File: config.mk
export PLATFORM = ihp-sg13g2
export DESIGN_NAME = adc_spi_reader
export DESIGN_NICKNAME = d
export VERILOG_FILES = /design/src/rtl/adc_spi_reader.sv
export SDC_FILE = /design/constraint.sdc
export NUM_CORES = 1
export LEC_CHECK = 0
export ABC_AREA = 1
export BUFFER_PORTS_ARGS = -buffer_cell sg13g2_buf_2
export CAP_MARGIN = 20
export CORE_ASPECT_RATIO = 0.6
export CORE_MARGIN = 18
export CORE_UTILIZATION = 35
export CTS_CLUSTER_SIZE = 4
export DETAILED_ROUTE_END_ITERATION = 10
export GPL_TIMING_DRIVEN = 0
export HOLD_SLACK_MARGIN = 0.12
export PLACE_DENSITY_LB_ADDON = 0.2
export SLEW_MARGIN = 20
export SYNTH_ARGS = -nofsm -noshare
export SYNTH_HDL_FRONTEND = slang
export SYNTH_SLANG_ARGS = --single-unit
File: constraint.sdc
create_clock -name clk -period 4.2 [get_ports clk]
set_input_delay 0.63 -clock clk [delete_from_list [all_inputs] [get_ports clk]]
set_output_delay 0.63 -clock clk [all_outputs]
set_load 0.01 [all_outputs]
File: src/rtl/adc_spi_reader.sv
// ---------------------------------------------------------------------------
// adc_spi_reader
//   Read-only SPI master for a 12-bit MCP3201-style ADC. An internal sample
//   timer (or an on-demand start pulse) launches a 15-SCLK frame: 2 sample
//   window bits, a null bit and D11..D0 MSB first. Good frames update `data`
//   together with a one-cycle `valid` strobe; a frame whose null bit reads 1
//   leaves `data` untouched and sets the sticky `err` flag.
//
//   Output handshake: `valid` is a one-cycle strobe with no back-pressure;
//   `data` is stable from that cycle until the next `valid`.
//
// Ports
//   clk        system clock
//   rst        asynchronous, active-high reset
//   en         enables periodic (timer) sampling
//   start      one-cycle request for an immediate conversion
//   miso       ADC serial data (asynchronous, synchronized internally)
//   cs_n       ADC chip select, active low (flop output)
//   sclk       ADC serial clock, idles low (flop output)
//   data       last good conversion result
//   valid      one-cycle pulse when data updates
//   busy       high from conversion start through the end of the deselect hold
//   err        sticky: a null bit was read as 1
//   dbg_state  current FSM state (0 IDLE, 1 SETUP, 2 SHIFT, 3 DONE, 4 HOLD)
// ---------------------------------------------------------------------------
module adc_spi_reader #(
    parameter int CLK_DIV       = 25,
    parameter int SAMPLE_PERIOD = 50000
) (
    input  logic        clk,
    input  logic        rst,
    input  logic        en,
    input  logic        start,
    input  logic        miso,
    output logic        cs_n,
    output logic        sclk,
    output logic [11:0] data,
    output logic        valid,
    output logic        busy,
    output logic        err,
    output logic [2:0]  dbg_state
);

    localparam int TW = $clog2(SAMPLE_PERIOD + 1);

    typedef enum logic [2:0] {
        S_IDLE  = 3'd0,
        S_SETUP = 3'd1,
        S_SHIFT = 3'd2,
        S_DONE  = 3'd3,
        S_HOLD  = 3'd4
    } state_t;

    state_t         r_state;
    state_t         w_next;
    logic [TW-1:0]  r_timer;
    logic [8:0]     r_cnt;
    logic [3:0]     r_bit;
    logic [11:0]    r_shift;
    logic           r_null;
    logic           r_sync1;
    logic           r_sync2;
    logic           r_cs_n;
    logic           r_sclk;
    logic [11:0]    r_data;
    logic           r_valid;
    logic           r_busy;
    logic           r_err;

    logic           w_tick;
    logic           w_cnt_last;
    logic           w_hold_last;
    logic           w_sample;

    assign w_tick      = en && (r_timer == TW'(SAMPLE_PERIOD - 1));
    assign w_cnt_last  = (r_cnt == 9'(CLK_DIV - 1));
    // The deselect time is measured from the cs_n rising edge, which happens
    // on entry to DONE, so HOLD itself lasts one cycle less than 2*CLK_DIV.
    assign w_hold_last = (r_cnt == 9'(2 * CLK_DIV - 2));
    // Last clk of an SCLK high phase.
    assign w_sample    = (r_state == S_SHIFT) && w_cnt_last && r_sclk;

    // Sample timer: free-running while enabled, held at 0 otherwise.
    always_ff @(posedge clk or posedge rst) begin
        if (rst) begin
            r_timer <= '0;
        end else if (!en || w_tick) begin
            r_timer <= '0;
        end else begin
            r_timer <= r_timer + 1'b1;
        end
    end

    // FSM state register
    always_ff @(posedge clk or posedge rst) begin
        if (rst) begin
            r_state <= S_IDLE;
        end else begin
            r_state <= w_next;
        end
    end

    // FSM next-state logic; requests outside IDLE are simply not looked at.
    always_comb begin
        w_next = r_state;
        case (r_state)
            S_IDLE:  if (w_tick || start) w_next = S_SETUP;
            S_SETUP: if (w_cnt_last) w_next = S_SHIFT;
            S_SHIFT: if (w_sample && (r_bit == 4'd14)) w_next = S_DONE;
            S_DONE:  w_next = S_HOLD;
            S_HOLD:  if (w_hold_last) w_next = S_IDLE;
            default: w_next = S_IDLE;
        endcase
    end

    // Datapath and registered pin outputs. cs_n/busy are computed from the
    // next state so they change on the same edge as the state itself.
    always_ff @(posedge clk or posedge rst) begin
        if (rst) begin
            r_cnt   <= '0;
            r_bit   <= '0;
            r_shift <= '0;
            r_null  <= 1'b0;
            r_sync1 <= 1'b0;
            r_sync2 <= 1'b0;
            r_cs_n  <= 1'b1;
            r_sclk  <= 1'b0;
            r_data  <= '0;
            r_valid <= 1'b0;
            r_busy  <= 1'b0;
            r_err   <= 1'b0;
        end else begin
            r_sync1 <= miso;
            r_sync2 <= r_sync1;
            r_valid <= 1'b0;
            r_cs_n  <= !((w_next == S_SETUP) || (w_next == S_SHIFT));
            r_busy  <= (w_next != S_IDLE);

            if ((w_next != r_state) || (r_state == S_IDLE) ||
                ((r_state == S_SHIFT) && w_cnt_last)) begin
                r_cnt <= '0;
            end else begin
                r_cnt <= r_cnt + 1'b1;
            end

            // SCLK toggles every CLK_DIV cycles in SHIFT only; the frame ends
            // on a high-to-low toggle, so it is low whenever cs_n is high.
            if (r_state == S_SHIFT) begin
                if (w_cnt_last) begin
                    r_sclk <= !r_sclk;
                end
            end else begin
                r_sclk <= 1'b0;
            end

            if (r_state == S_SETUP) begin
                r_bit  <= '0;
                r_null <= 1'b0;
            end

            // Every bit goes through the 12-bit shifter; after 15 bits only
            // D11..D0 remain, so the window and null bits fall off the top.
            if (w_sample) begin
                r_bit   <= r_bit + 1'b1;
                r_shift <= {r_shift[10:0], r_sync2};
                if (r_bit == 4'd2) begin
                    r_null <= r_sync2;
                end
            end

            if (r_state == S_DONE) begin
                if (!r_null) begin
                    r_data  <= r_shift;
                    r_valid <= 1'b1;
                end else begin
                    r_err <= 1'b1;
                end
            end
        end
    end

    assign cs_n      = r_cs_n;
    assign sclk      = r_sclk;
    assign data      = r_data;
    assign valid     = r_valid;
    assign busy      = r_busy;
    assign err       = r_err;
    assign dbg_state = r_state;

endmodule
# [Word level (Yosys, flattened, before mapping)]
# Cells that the tools add are included.
[word_totals] regBits=64
[classes] n_reduce_logical=17 n_eq_ne=13 add_sub_neg=3 muxes=16 n_bitwise=1
[op_table] operator="adder 16 x 1 -> 16 bit, second input constant" count=1
[op_table] operator="== test 16 bit, second input constant" count=1
[op_table] operator="two-way mux 16 bit" count=1
[op_table] operator="one-hot mux 3 bit (5 select lines)" count=1
[op_table] operator="two-way mux 3 bit" count=4
[op_table] operator="adder 9 x 1 -> 9 bit, second input constant" count=1
[op_table] operator="== test 3 x 2 -> 1 bit, second input constant" count=3
[op_table] operator="== test 9 x 5 -> 1 bit, second input constant" count=1
[op_table] operator="== test 9 x 6 -> 1 bit, second input constant" count=1
[op_table] operator="two-way mux 9 bit" count=1
[op_table] operator="two-way mux 4 bit" count=2
[op_table] operator="two-way mux 1 bit" count=7
[op_table] operator="== test 3 x 1 -> 1 bit, second input constant" count=2
[op_table] operator="logical OR 1 bit" count=5
[op_table] operator="adder 4 x 1 -> 4 bit, second input constant" count=1
[op_table] operator="== test 4 x 2 -> 1 bit, second input constant" count=1
[op_table] operator="== test 4 bit, second input constant" count=1
[op_table] operator="logical AND 1 bit" count=4
[op_table] operator="AND reduction 2 bit" count=2
[op_table] operator="== test 3 bit, second input constant" count=1
[op_table] operator="zero test 1 bit" count=3
[op_table] operator="zero test 3 bit" count=1
[op_table] operator="!= test 3 bit" count=1
[op_table] operator="nonzero test 3 bit" count=1
[op_table] operator="3 further kinds" count=3

# [Logic depth before layout (Yosys ltp)]
# Gate-level depths: netlist (run 1).
[logic_depth] ltp_word=10 mapped_depth=10 ltp_nobuf=10

# [Worst setup path after synthesis (run 1)]
# Ideal clock, no wire load.
[synth_path] path_type="input to register" start="input en" end="register r_timer[13]" path_slack_ns=2.720 path_buffers=1 required_ns=4.074 stages=8 arrival_ns=1.355 cell_sequence="inv_1 > nor3_1 > nand4_1 > nor4_1 > nor2_1 > inv_1 > buf_1 > nor3_1"
[synth_between] elab_chain_cells=3
[synth_lines] element="start, declared" line_no="32" text="input logic en,"
[synth_lines] element="zero test 1 bit or logical AND 1 bit (tied branches)" line_no="87, 75"
[synth_lines] element="logical OR 1 bit *" line_no="87" text="end else if (!en || w_tick) begin"
[synth_lines] element="two-way mux 16 bit *" line_no="87"
[synth_lines] element="end signal, assigned" line_no="90" text="r_timer <= r_timer + 1'b1;"
[synth_lines] element="end, declared" line_no="56" text="logic [TW-1:0] r_timer;"
# Every way passes the cells marked *; elsewhere a longest branch is shown, timed or not.
# A chain may end at the register's enable or synchronous reset.

# [Worst setup path in the final report (run 1)]
# Same ends and word-level chain as after synthesis.

==> results of run 1 <==
==> per-layer routing <==
| layer | up-vias | wire, um | share of wire, % | GRT usage (%) |
|---|---|---|---|---|
| Metal1 | 1127 | - | - | - |
| Metal3 | 8 | 4190 | 54 | 9.38 |
| Metal5 | - | 0 | 0 | 0 |
| Metal4 | 0 | 42 | 0.54 | 0 |
| Metal2 | 898 | 3510 | 45 | 9.79 |
==> state kept, by name, indices dropped and copies added, names as in the netlist <==
name,cells
r_timer,16
data,12
r_shift,12
r_cnt,9
r_bit,4
dbg_state,3
busy,1
cs_n,1
err,1
r_null,1
r_sync1,1
r_sync2,1
sclk,1
valid,1
==> layout by cell type (no fill, tap or decap) <==
master	netlist	layout
nand4_1	3	3
nand2_1	33	33
nand3_1	9	9
o21ai_1	20	20
nand2_2	2	2
nor2_1	50	50
dfrbpq_1	64	64
xnor2_1	1	1
nor2b_1	2	2
buf_16	0	16
nor2b_2	1	1
nand2b_1	4	4
inv_1	49	49
nor3_1	25	25
a21oi_1	18	18
buf_1	7	23
nor4_1	5	5
nor3_2	3	3
buf_8	0	1
nand3b_1	1	1
buf_2	0	24
and2_1	2	2
mux2_1	1	1
nand2b_2	1	1
==> per-stage QoR <==
stage	total power [mW]	util (%)	hold slack (ns)	instance area [um2]
after floorplan	0.839	-	0.184	5010
after global placement	0.845	37.4	0.185	5230
after detailed placement	0.845	38.2	0.186	5350
after CTS	1.63	43.6	0.194	6090
after global routing	1.66	43.6	0.200	6090
final	1.62	43.6	0.193	6090
==> power by group <==
group          switching (mW)  internal (mW)  total (mW)
registers            0.000838          0.821       0.822
logic                  0.0119        0.00372      0.0156
clock network           0.208          0.569       0.777
total                   0.221           1.39        1.62
==> cell usage after synthesis, drive strengths merged <==
| master | instances | area [um2] |
|---|---|---|
| dfrbpq | 64 | 3140 |
| nor2 | 50 | 363 |
| inv | 49 | 267 |
| nand2 | 35 | 261 |
| nor3 | 28 | 276 |
| o21ai | 20 | 181 |
| a21oi | 18 | 163 |
| nand3 | 9 | 81.6 |
| buf | 7 | 50.8 |
| nand2b | 5 | 50.8 |
| nor4 | 5 | 54.4 |
| nand4 | 3 | 32.7 |
| nor2b | 3 | 30.8 |
| and2 | 2 | 18.1 |
| mux2 | 1 | 18.1 |
| nand3b | 1 | 12.7 |
| xnor2 | 1 | 14.5 |
==> cells by family after synthesis <==
kind of cell,Yosys count,share of synthesized area (%)
flops,64,62.6
xor+xnor,1,0.290
mux,1,0.362
simple gates,141,23.6
compound gates,38,6.88
buf+inv,56,6.34
==> worst max-delay path: stages <==
cell     delay [ns]
buf_2          0.05
inv_1          0.07
nor3_1         0.10
nand4_1        0.13
nor4_1         0.37
nor2_1         0.16
inv_1          0.08
buf_1          0.11
buf_1          0.18
nor3_1         0.08
==> final cells by class <==
| type | count | area, um2 |
|---|---|---|
| multi-input cells | 181 | 1560 |
| clock buffers | 17 | 749 |
| repair buffers | 40 | 334 |
| inverters | 49 | 267 |
| fillers | 840 | 7880 |
| plain buffers | 7 | 50.8 |
| flip-flops and latches | 64 | 3140 |
==> how the worst max path moves through the flow <==
stage / start / end / slack [ns] / depth (start not counted)
finish: en / r_timer[13]$_DFF_PP0_ / 2.41 / 10
global placement: rst / r_cnt[1]$_DFF_PP0_ / 1.70 / 2
CTS: en / r_timer[13]$_DFF_PP0_ / 2.44 / 10
floorplan: rst / busy$_DFF_PP0_ / 2.24 / 1
detailed placement: en / r_timer[13]$_DFF_PP0_ / 2.12 / 10
global route: en / r_timer[13]$_DFF_PP0_ / 2.18 / 10
==> flow_summary_export.csv, run 1 <==
group,metric,value,unit
die,initial_utilization,35.9,%
status,violations,"max-fanout violations",
route,route.detailed.drc,0,
clocking,cts_tree,"done",
synthesis,ys_types,21,
route,vias,2033,
placed_design,post-place-ws,2.12,ns
clocking,clock-sinks,64,
timing,max_slew.worst_pin.slew,0.429,ns
route,drt_first_iter_violations,79,
clocking,clk_pin_slew,0.03,ns
die,row_count,24,
die,core_area,14000,um2
clocking,postCtsSetupBuffers,0,
pwr,powerDensity,265,nW/um2
synthesis,avgSynthCellArea,16.6,um2
timing,period_share,42.5,%
critical_path,cp.arrival,1.95,ns
timing,rsz0062_at_grt,"no",
critical_path,reg2reg_depth,9,
finish,n_antenna_cell,0,
min_path,worstHoldStart,"r_sync1$_DFF_PP0_",
synthesis,syn_inst,301,
die,ios,25,
synthesis,syn-num-nets,306,
critical_path,cp_max_fo,8,
global_route,grt_pass1_wl,12800,um
critical_path,crit_type,"input port to flop",
global_route,grt_overflow,0,
timing,fmax,560,MHz
critical_path,worstSetupEndpointType,"flop",
finish,nNetsFinal,365,
global_route,grt_max_degree,17,
status,status,"finished with violations",
min_path,hold_class,"flop to flop",
clocking,cts_resized,0,
timing,fin_setup_tns,0,ns
timing,finClkSkew,0.00613,ns
timing,period_minus_slack,1.79,ns
clocking,clkLatencyLatePin,0.29,ns
timing,fanout_violations,1,
synthesis,synth_seq_cells,64,
clocking,cts_buffer_depth,2,
critical_path,r2r-start,"r_timer[0]$_DFF_PP0_",
die,die-area,24500,um2
placed_design,finalWeightedCongestion,0.452,
critical_path,required,4.37,ns
die,die_h,129,um
pwr,ir_drop,15.9,mV
route,via_per_inst,5.68,
clocking,cts_buffers,17,
clocking,hold_buffers,0,
die,taps,0,
clocking,h-tree-depth,4,
timing,final.setup.worst_slack,2.41,ns
job,drv_cap,0,
route,routed_wl,7740,um
global_route,grt_use_total,4.80,%
min_path,worstHoldEndpoint,"r_sync2$_DFF_PP0_",
synthesis,ys.warnings.count,1,
placed_design,dp.cells,341,
critical_path,startpoint_type,"input port",
clocking,cts_root_buf,"buf_8",
min_path,min_delay_path_depth,0,
route,wire_per_inst,21.6,um
placed_design,numPortBuffers,24,
global_route,antenna_found_initial,0,
synthesis,yosysSeqAreaShare,62.6,%
pwr,leakage,528,nW
timing,setup_viol,0,
finish,fin_cells,358,
critical_path,worstReg2RegEnd,"r_timer[13]$_DFF_PP0_",
finish,drive_above_1_share,13.4,%
route,drtAntennaViolNets,0,
finish,area_growth,21.6,%
route,dr.pass1.iters,4,
timing,slew_headroom,82.9,%
placed_design,hpwl,5850,um
synthesis,synth.cell_area,5010,um2
timing,finalHoldViolCount,0,
timing,slew_viol_final,0,
critical_path,reg2reg_setup_slack,2.60,ns
global_route,first_global_vias,2268,
die,die_w,190,um
Note: power is estimated with default switching activity, not from simulation.
==> inputs of run 2 (changes only) <==
ABC_AREA = 0   (was 1)
clock period = 1.59 ns   (was 4.2 ns; I/O delays follow)
==> flow_summary_export.csv, run 2 <==
group,metric,value,unit
status,status,"finished with violations",
status,violations,"max-fanout violations",
timing,setup_viol,0,
critical_path,cp_slowest_cell,"nor3_1",
synthesis,synth_commonest_cells,"dfrbpq_1, nor2_1, mux2_1",
finish,nNetsFinal,315,
clocking,cts_tree,"done",
timing,finClkSkew,0.00618,ns
job,drv_cap,0,
clocking,h-tree-depth,4,
synthesis,yosys.area.top_type,"dfrbpq_1",
timing,slew_viol_final,0,
timing,fanout_violations,1,
critical_path,crit_type,"flop to flop",
finish,largest_register,"r_timer",
critical_path,crit_buf_inv,2,
critical_path,reg2reg_setup_slack,0.15,ns
die,die_h,130,um
global_route,grt_overflow,0,
finish,area_growth,22.5,%
critical_path,r2r-start,"dbg_state[1]$_DFF_PP0_",
timing,max_slew.worst_pin.slew,0.382,ns
synthesis,ys_top_cells_by_area,"dfrbpq_1, mux2_1, nor2_1",
timing,period_share,90.5,%
route,drtAntennaViolNets,0,
die,initial_utilization,36.3,%
critical_path,crit_chain,"nand2_1 > nor3_1 > buf_1 > buf_1 > mux2_1",
min_path,worstHoldEndpoint,"r_sync2$_DFF_PP0_",
global_route,first_global_vias,2030,
timing,finalHoldViolCount,0,
timing,final.setup.worst_slack,0.151,ns
critical_path,crit_family,"simple AND/OR/NAND/NOR gates",
global_route,grt_pass1_wl,12400,um
die,row_count,24,
critical_path,required,1.76,ns
finish,final_cell_mix,"dfrbpq_1, nor2_1, buf_2, mux2_1, buf_1",
route,route.detailed.drc,0,
finish,multi_input_area,1850,um2
finish,n_antenna_cell,0,
synthesis,avgSynthCellArea,21.1,um2
min_path,min_delay_path_depth,0,
timing,fmax,695,MHz
min_path,worstHoldStart,"r_sync1$_DFF_PP0_",
placed_design,post-place-ws,-0.000387,ns
timing,period_minus_slack,1.44,ns
pwr,ir_drop,4.63,mV
route,wl_metal2,3590,um
finish,final-seq-area,3140,um2
pwr,leakage,535,nW
critical_path,critical_path.max_stage_delay,0.33,ns
placed_design,numPortBuffers,24,
critical_path,reg2reg_depth,5,
global_route,antenna_found_initial,0,
clocking,clkLatencyLatePin,0.29,ns
critical_path,worstReg2RegEnd,"data[2]$_DFFE_PP0P_",
critical_path,cp_max_fo,8,
synthesis,netlist.area_leader.share,61.0,%
die,ios,25,
clocking,cts_buffers,17,
synthesis,yosysSeqAreaShare,61.0,%
clocking,clk_pin_slew,0.03,ns
synthesis,synth_seq_cells,64,
critical_path,crit_top_cell,"buf_1",
critical_path,worstSetupEndpointType,"flop",
route,route.metal4.wl,0,um
synthesis,synth.cell_area,5140,um2
placed_design,hpwl,5560,um
min_path,hold_class,"flop to flop",
clocking,cts_root_buf,"buf_8",
route,dr.pass1.iters,3,
synthesis,synth-main-ff-cell,"dfrbpq_1",
synthesis,syn-num-nets,249,
die,core_area,14200,um2
timing,slew_headroom,84.8,%
global_route,grt_max_degree,17,
finish,final.fill_count,813,
route,routed.top_layer,"Metal3",
synthesis,yosysMostFrequentCell,"dfrbpq_1",
synthesis,ys_types,29,
finish,final_common_cell,"dfrbpq_1",
clocking,cts_resized,0,
clocking,cts_buffer_depth,2,
finish,largest_reg_flops,16,
route,wire_per_inst,24.4,um
die,taps,0,
route,routed_wl,7510,um
placed_design,finalWeightedCongestion,0.453,
clocking,clock-sinks,64,
timing,fin_setup_tns,0,ns
die,die_w,192,um
route,drt_first_iter_violations,48,
route,wl_metal3,3920,um
pwr,powerDensity,680,nW/um2
critical_path,startpoint_type,"flop",
synthesis,ys.warnings.count,1,
route,vias,1814,
global_route,grt_use_total,4.40,%
die,die-area,25000,um2
synthesis,syn_inst,244,
route,via_per_inst,5.89,
finish,drive_above_1_share,16.6,%
timing,rsz0062_at_grt,"no",
pwr,power,4.28,mW
critical_path,cp.arrival,1.61,ns
run 2: changes by cell type after synthesis, sizes merged, moves of 5 or more:
cell,change
xor2,+12
o21ai,-15
and2,+5
nand2,-18
nor3,-22
nor2,-18
xnor2,+12
mux2,+25
inv,-38
a21oi,-17
run 2: power by group:
group	total, mW	switching (mW)	internal (mW)
clock network	2.06	0.555	1.50
registers	2.18	0.00494	2.17
logic	0.0439	0.0293	0.0146
run 2: cell type report:
type	count	area share (%)
flip-flops and latches	64	49.8
repair buffers	47	6.43
plain buffers	6	1.47
clock buffers	17	11.9
inverters	11	0.952
multi-input cells	163	29.4
run 2: routing by layer:
layer | global-route usage (%) | vias up
Metal2 | 9.07 | 812
Metal4 | 0 | 0
Metal3 | 8.55 | 0
Metal1 | - | 1002
Metal5 | 0 | -
run 2: logic make-up after synthesis:
kind of cell | count (synthesis) | share of synthesized area (%)
buffers and inverters | 17 | 2.97
AOI/OAI and AO/OA | 12 | 2.47
muxes | 26 | 9.18
DFF | 64 | 61.0
and+or+nand+nor | 100 | 17.3
xor gates and xnor gates | 25 | 7.06
run 2: timing repair:
action                                  in CTS  in global routing
pin swaps                                    1                  1
endpoints found under the setup margin       4                 15
hold buffers                                 2                  0
setup buffers                                0                  6
endpoints found under the hold margin        4                  0
run 2: through the flow:
| step | std cells | hold WS (ns) | util, % | area (um2) |
|---|---|---|---|---|
| after floorplan | 244 | 0.184 | - | 5140 |
| after global placement | 268 | 0.185 | 37.8 | 5350 |
| after detailed placement | 283 | 0.184 | 38.6 | 5460 |
| after CTS | 302 | 0.194 | 44.1 | 6250 |
| after global routing | 308 | 0.197 | 44.4 | 6290 |
| final | 308 | 0.193 | 44.4 | 6290 |
run 2: worst max-delay path by stage:
stage	startpoint	endpoint	slack (ns)	cells after the start
floorplan	rst	busy$_DFF_PP0_	0.02	1
global placement	rst	r_cnt[6]$_DFF_PP0_	-0.47	2
detailed placement	r_cnt[3]$_DFF_PP0_	r_shift[2]$_DFFE_PP0P_	-0.0004	7
CTS	r_cnt[3]$_DFF_PP0_	r_shift[4]$_DFFE_PP0P_	0.01	7
global route	dbg_state[1]$_DFF_PP0_	data[4]$_DFFE_PP0P_	0.008	5
finish	dbg_state[1]$_DFF_PP0_	data[2]$_DFFE_PP0P_	0.15	5
==> inputs of run 3 (changes only) <==
PLACE_DENSITY_LB_ADDON = default   (was 0.2)
==> flow_summary_export.csv, run 3 (same netlist as run 2, synthesis figures left out) <==
group,metric,value,unit
status,status,"finished with violations",
status,violations,"max-fanout violations",
route,drtAntennaViolNets,0,
finish,largest_register,"r_timer",
pwr,power,4.27,mW
min_path,worstHoldEndpoint,"r_sync2$_DFF_PP0_",
finish,fin_cells,309,
timing,fmax,705,MHz
critical_path,required,1.76,ns
die,initial_utilization,36.3,%
critical_path,cp_slowest_cell,"dfrbpq_1",
critical_path,startpoint_type,"flop",
global_route,first_global_vias,2031,
min_path,worstHoldStart,"r_sync1$_DFF_PP0_",
timing,period_share,89.2,%
clocking,cts_tree,"done",
finish,area_growth,22.6,%
critical_path,worstReg2RegEnd,"r_shift[4]$_DFFE_PP0P_",
finish,drive_above_1_share,16.8,%
route,route.detailed.drc,0,
global_route,grt_max_degree,17,
placed_design,numPortBuffers,24,
job,drv_cap,0,
timing,max_slew.worst_pin.slew,0.333,ns
timing,slew_viol_final,0,
clocking,cts_buffers,17,
die,die-area,25000,um2
route,drt_first_iter_violations,56,
critical_path,worstSetupEndpointType,"flop",
timing,fanout_violations,1,
critical_path,crit_type,"flop to flop",
critical_path,reg2reg_setup_slack,0.17,ns
placed_design,hpwl,5490,um
die,ios,25,
min_path,hold_class,"flop to flop",
min_path,min_delay_path_depth,0,
finish,final_area,6300,um2
clocking,clkLatencyLatePin,0.29,ns
critical_path,cp.arrival,1.59,ns
timing,fin_setup_tns,0,ns
global_route,grt_overflow,0,
route,routed_wl,7440,um
critical_path,crit_chain,"nor3_2 > nand4_1 > buf_2 > or4_1 > buf_4 > buf_16 > buf_1 > mux2_1",
placed_design,post-place-ws,0.0837,ns
clocking,cts_resized,0,
placed_design,finalWeightedCongestion,0.455,
route,wire_per_inst,24.1,um
die,taps,0,
critical_path,critical_path.max_stage_delay,0.23,ns
timing,slew_headroom,86.7,%
timing,setup_viol,0,
pwr,ir_drop,3.54,mV
pwr,powerDensity,678,nW/um2
pwr,leakage,535,nW
critical_path,r2r-start,"r_cnt[0]$_DFF_PP0_",
die,die_w,192,um
finish,final_common_cell,"dfrbpq_1",
clocking,clock-sinks,64,
timing,finClkSkew,0.00883,ns
clocking,cts_buffer_depth,2,
finish,largest_reg_flops,16,
placed_design,dp.cells,284,
timing,rsz0062_at_grt,"no",
global_route,antenna_found_initial,0,
placed_design,placed_area,5470,um2
critical_path,reg2reg_depth,8,
clocking,cts_root_buf,"buf_8",
route,dr.pass1.iters,4,
finish,final_cell_mix,"dfrbpq_1, nor2_1, buf_2, mux2_1, buf_1",
die,row_count,24,
critical_path,cp_max_fo,8,
clocking,h-tree-depth,4,
route,vias,1821,
timing,final.setup.worst_slack,0.172,ns
global_route,grt_pass1_wl,12300,um
timing,finalHoldViolCount,0,
finish,nNetsFinal,316,
clocking,clk_pin_slew,0.03,ns
timing,period_minus_slack,1.42,ns
route,via_per_inst,5.89,
global_route,grt_use_total,4.40,%
die,die_h,130,um
die,core_area,14200,um2
finish,final.fill_count,815,
finish,n_antenna_cell,0,
-- run 3: where the power goes --
part | switching (mW) | total, mW | internal (mW)
Clock | 0.551 | 2.05 | 1.50
Sequential | 0.00466 | 2.18 | 2.17
Combinational | 0.0297 | 0.0446 | 0.0149
-- run 3: cell type report --
type                    instances  area (um2)  area share [%]
multi-input cells             163        1850            29.3
flip-flops and latches         64        3140            49.8
repair buffers                 48         414            6.57
inverters                      11        59.9           0.950
clock buffers                  17         749            11.9
plain buffers                   6        92.5            1.47
-- run 3: worst max path at each step --
stage,endpoint,startpoint,cells after the start
after global placement,data[0]$_DFFE_PP0P_,rst,2
after CTS,r_shift[6]$_DFFE_PP0P_,r_cnt[3]$_DFF_PP0_,7
after detailed placement,r_shift[4]$_DFFE_PP0P_,r_cnt[3]$_DFF_PP0_,7
after floorplan,busy$_DFF_PP0_,rst,1
after global routing,data[0]$_DFFE_PP0P_,dbg_state[1]$_DFF_PP0_,5
final,r_shift[4]$_DFFE_PP0P_,r_cnt[0]$_DFF_PP0_,8
-- run 3: repair_timing --
action | CTS | global route
endpoints found under the setup margin | 0 | 15
setup buffers | 0 | 6
hold buffers | 1 | 1
endpoints found under the hold margin | 1 | 1
-- run 3: routing by layer --
layer / global-route usage, % / up-vias / wire (um)
Metal1: - / 1005 / -
Metal2: 8.98 / 810 / 3440
Metal3: 8.60 / 6 / 3970
Metal4: 0 / 0 / 21
Metal5: 0 / - / 0
-- run 3: per-stage QoR --
stage / utilization, % / hold WS (ns)
final: 44.5 / 0.191
after global routing: 44.5 / 0.197
after CTS: 44.1 / 0.130
after detailed placement: 38.7 / 0.187
after global placement: 37.8 / 0.185
after floorplan: - / 0.184
-- run 3: critical path, delay by kind of cell (launching register included) --
kind	cells	cell delay, ns
buffers and inverters	4	0.47
flip-flops	1	0.23
multiplexers	1	0.17
AND/OR/NAND/NOR	3	0.43
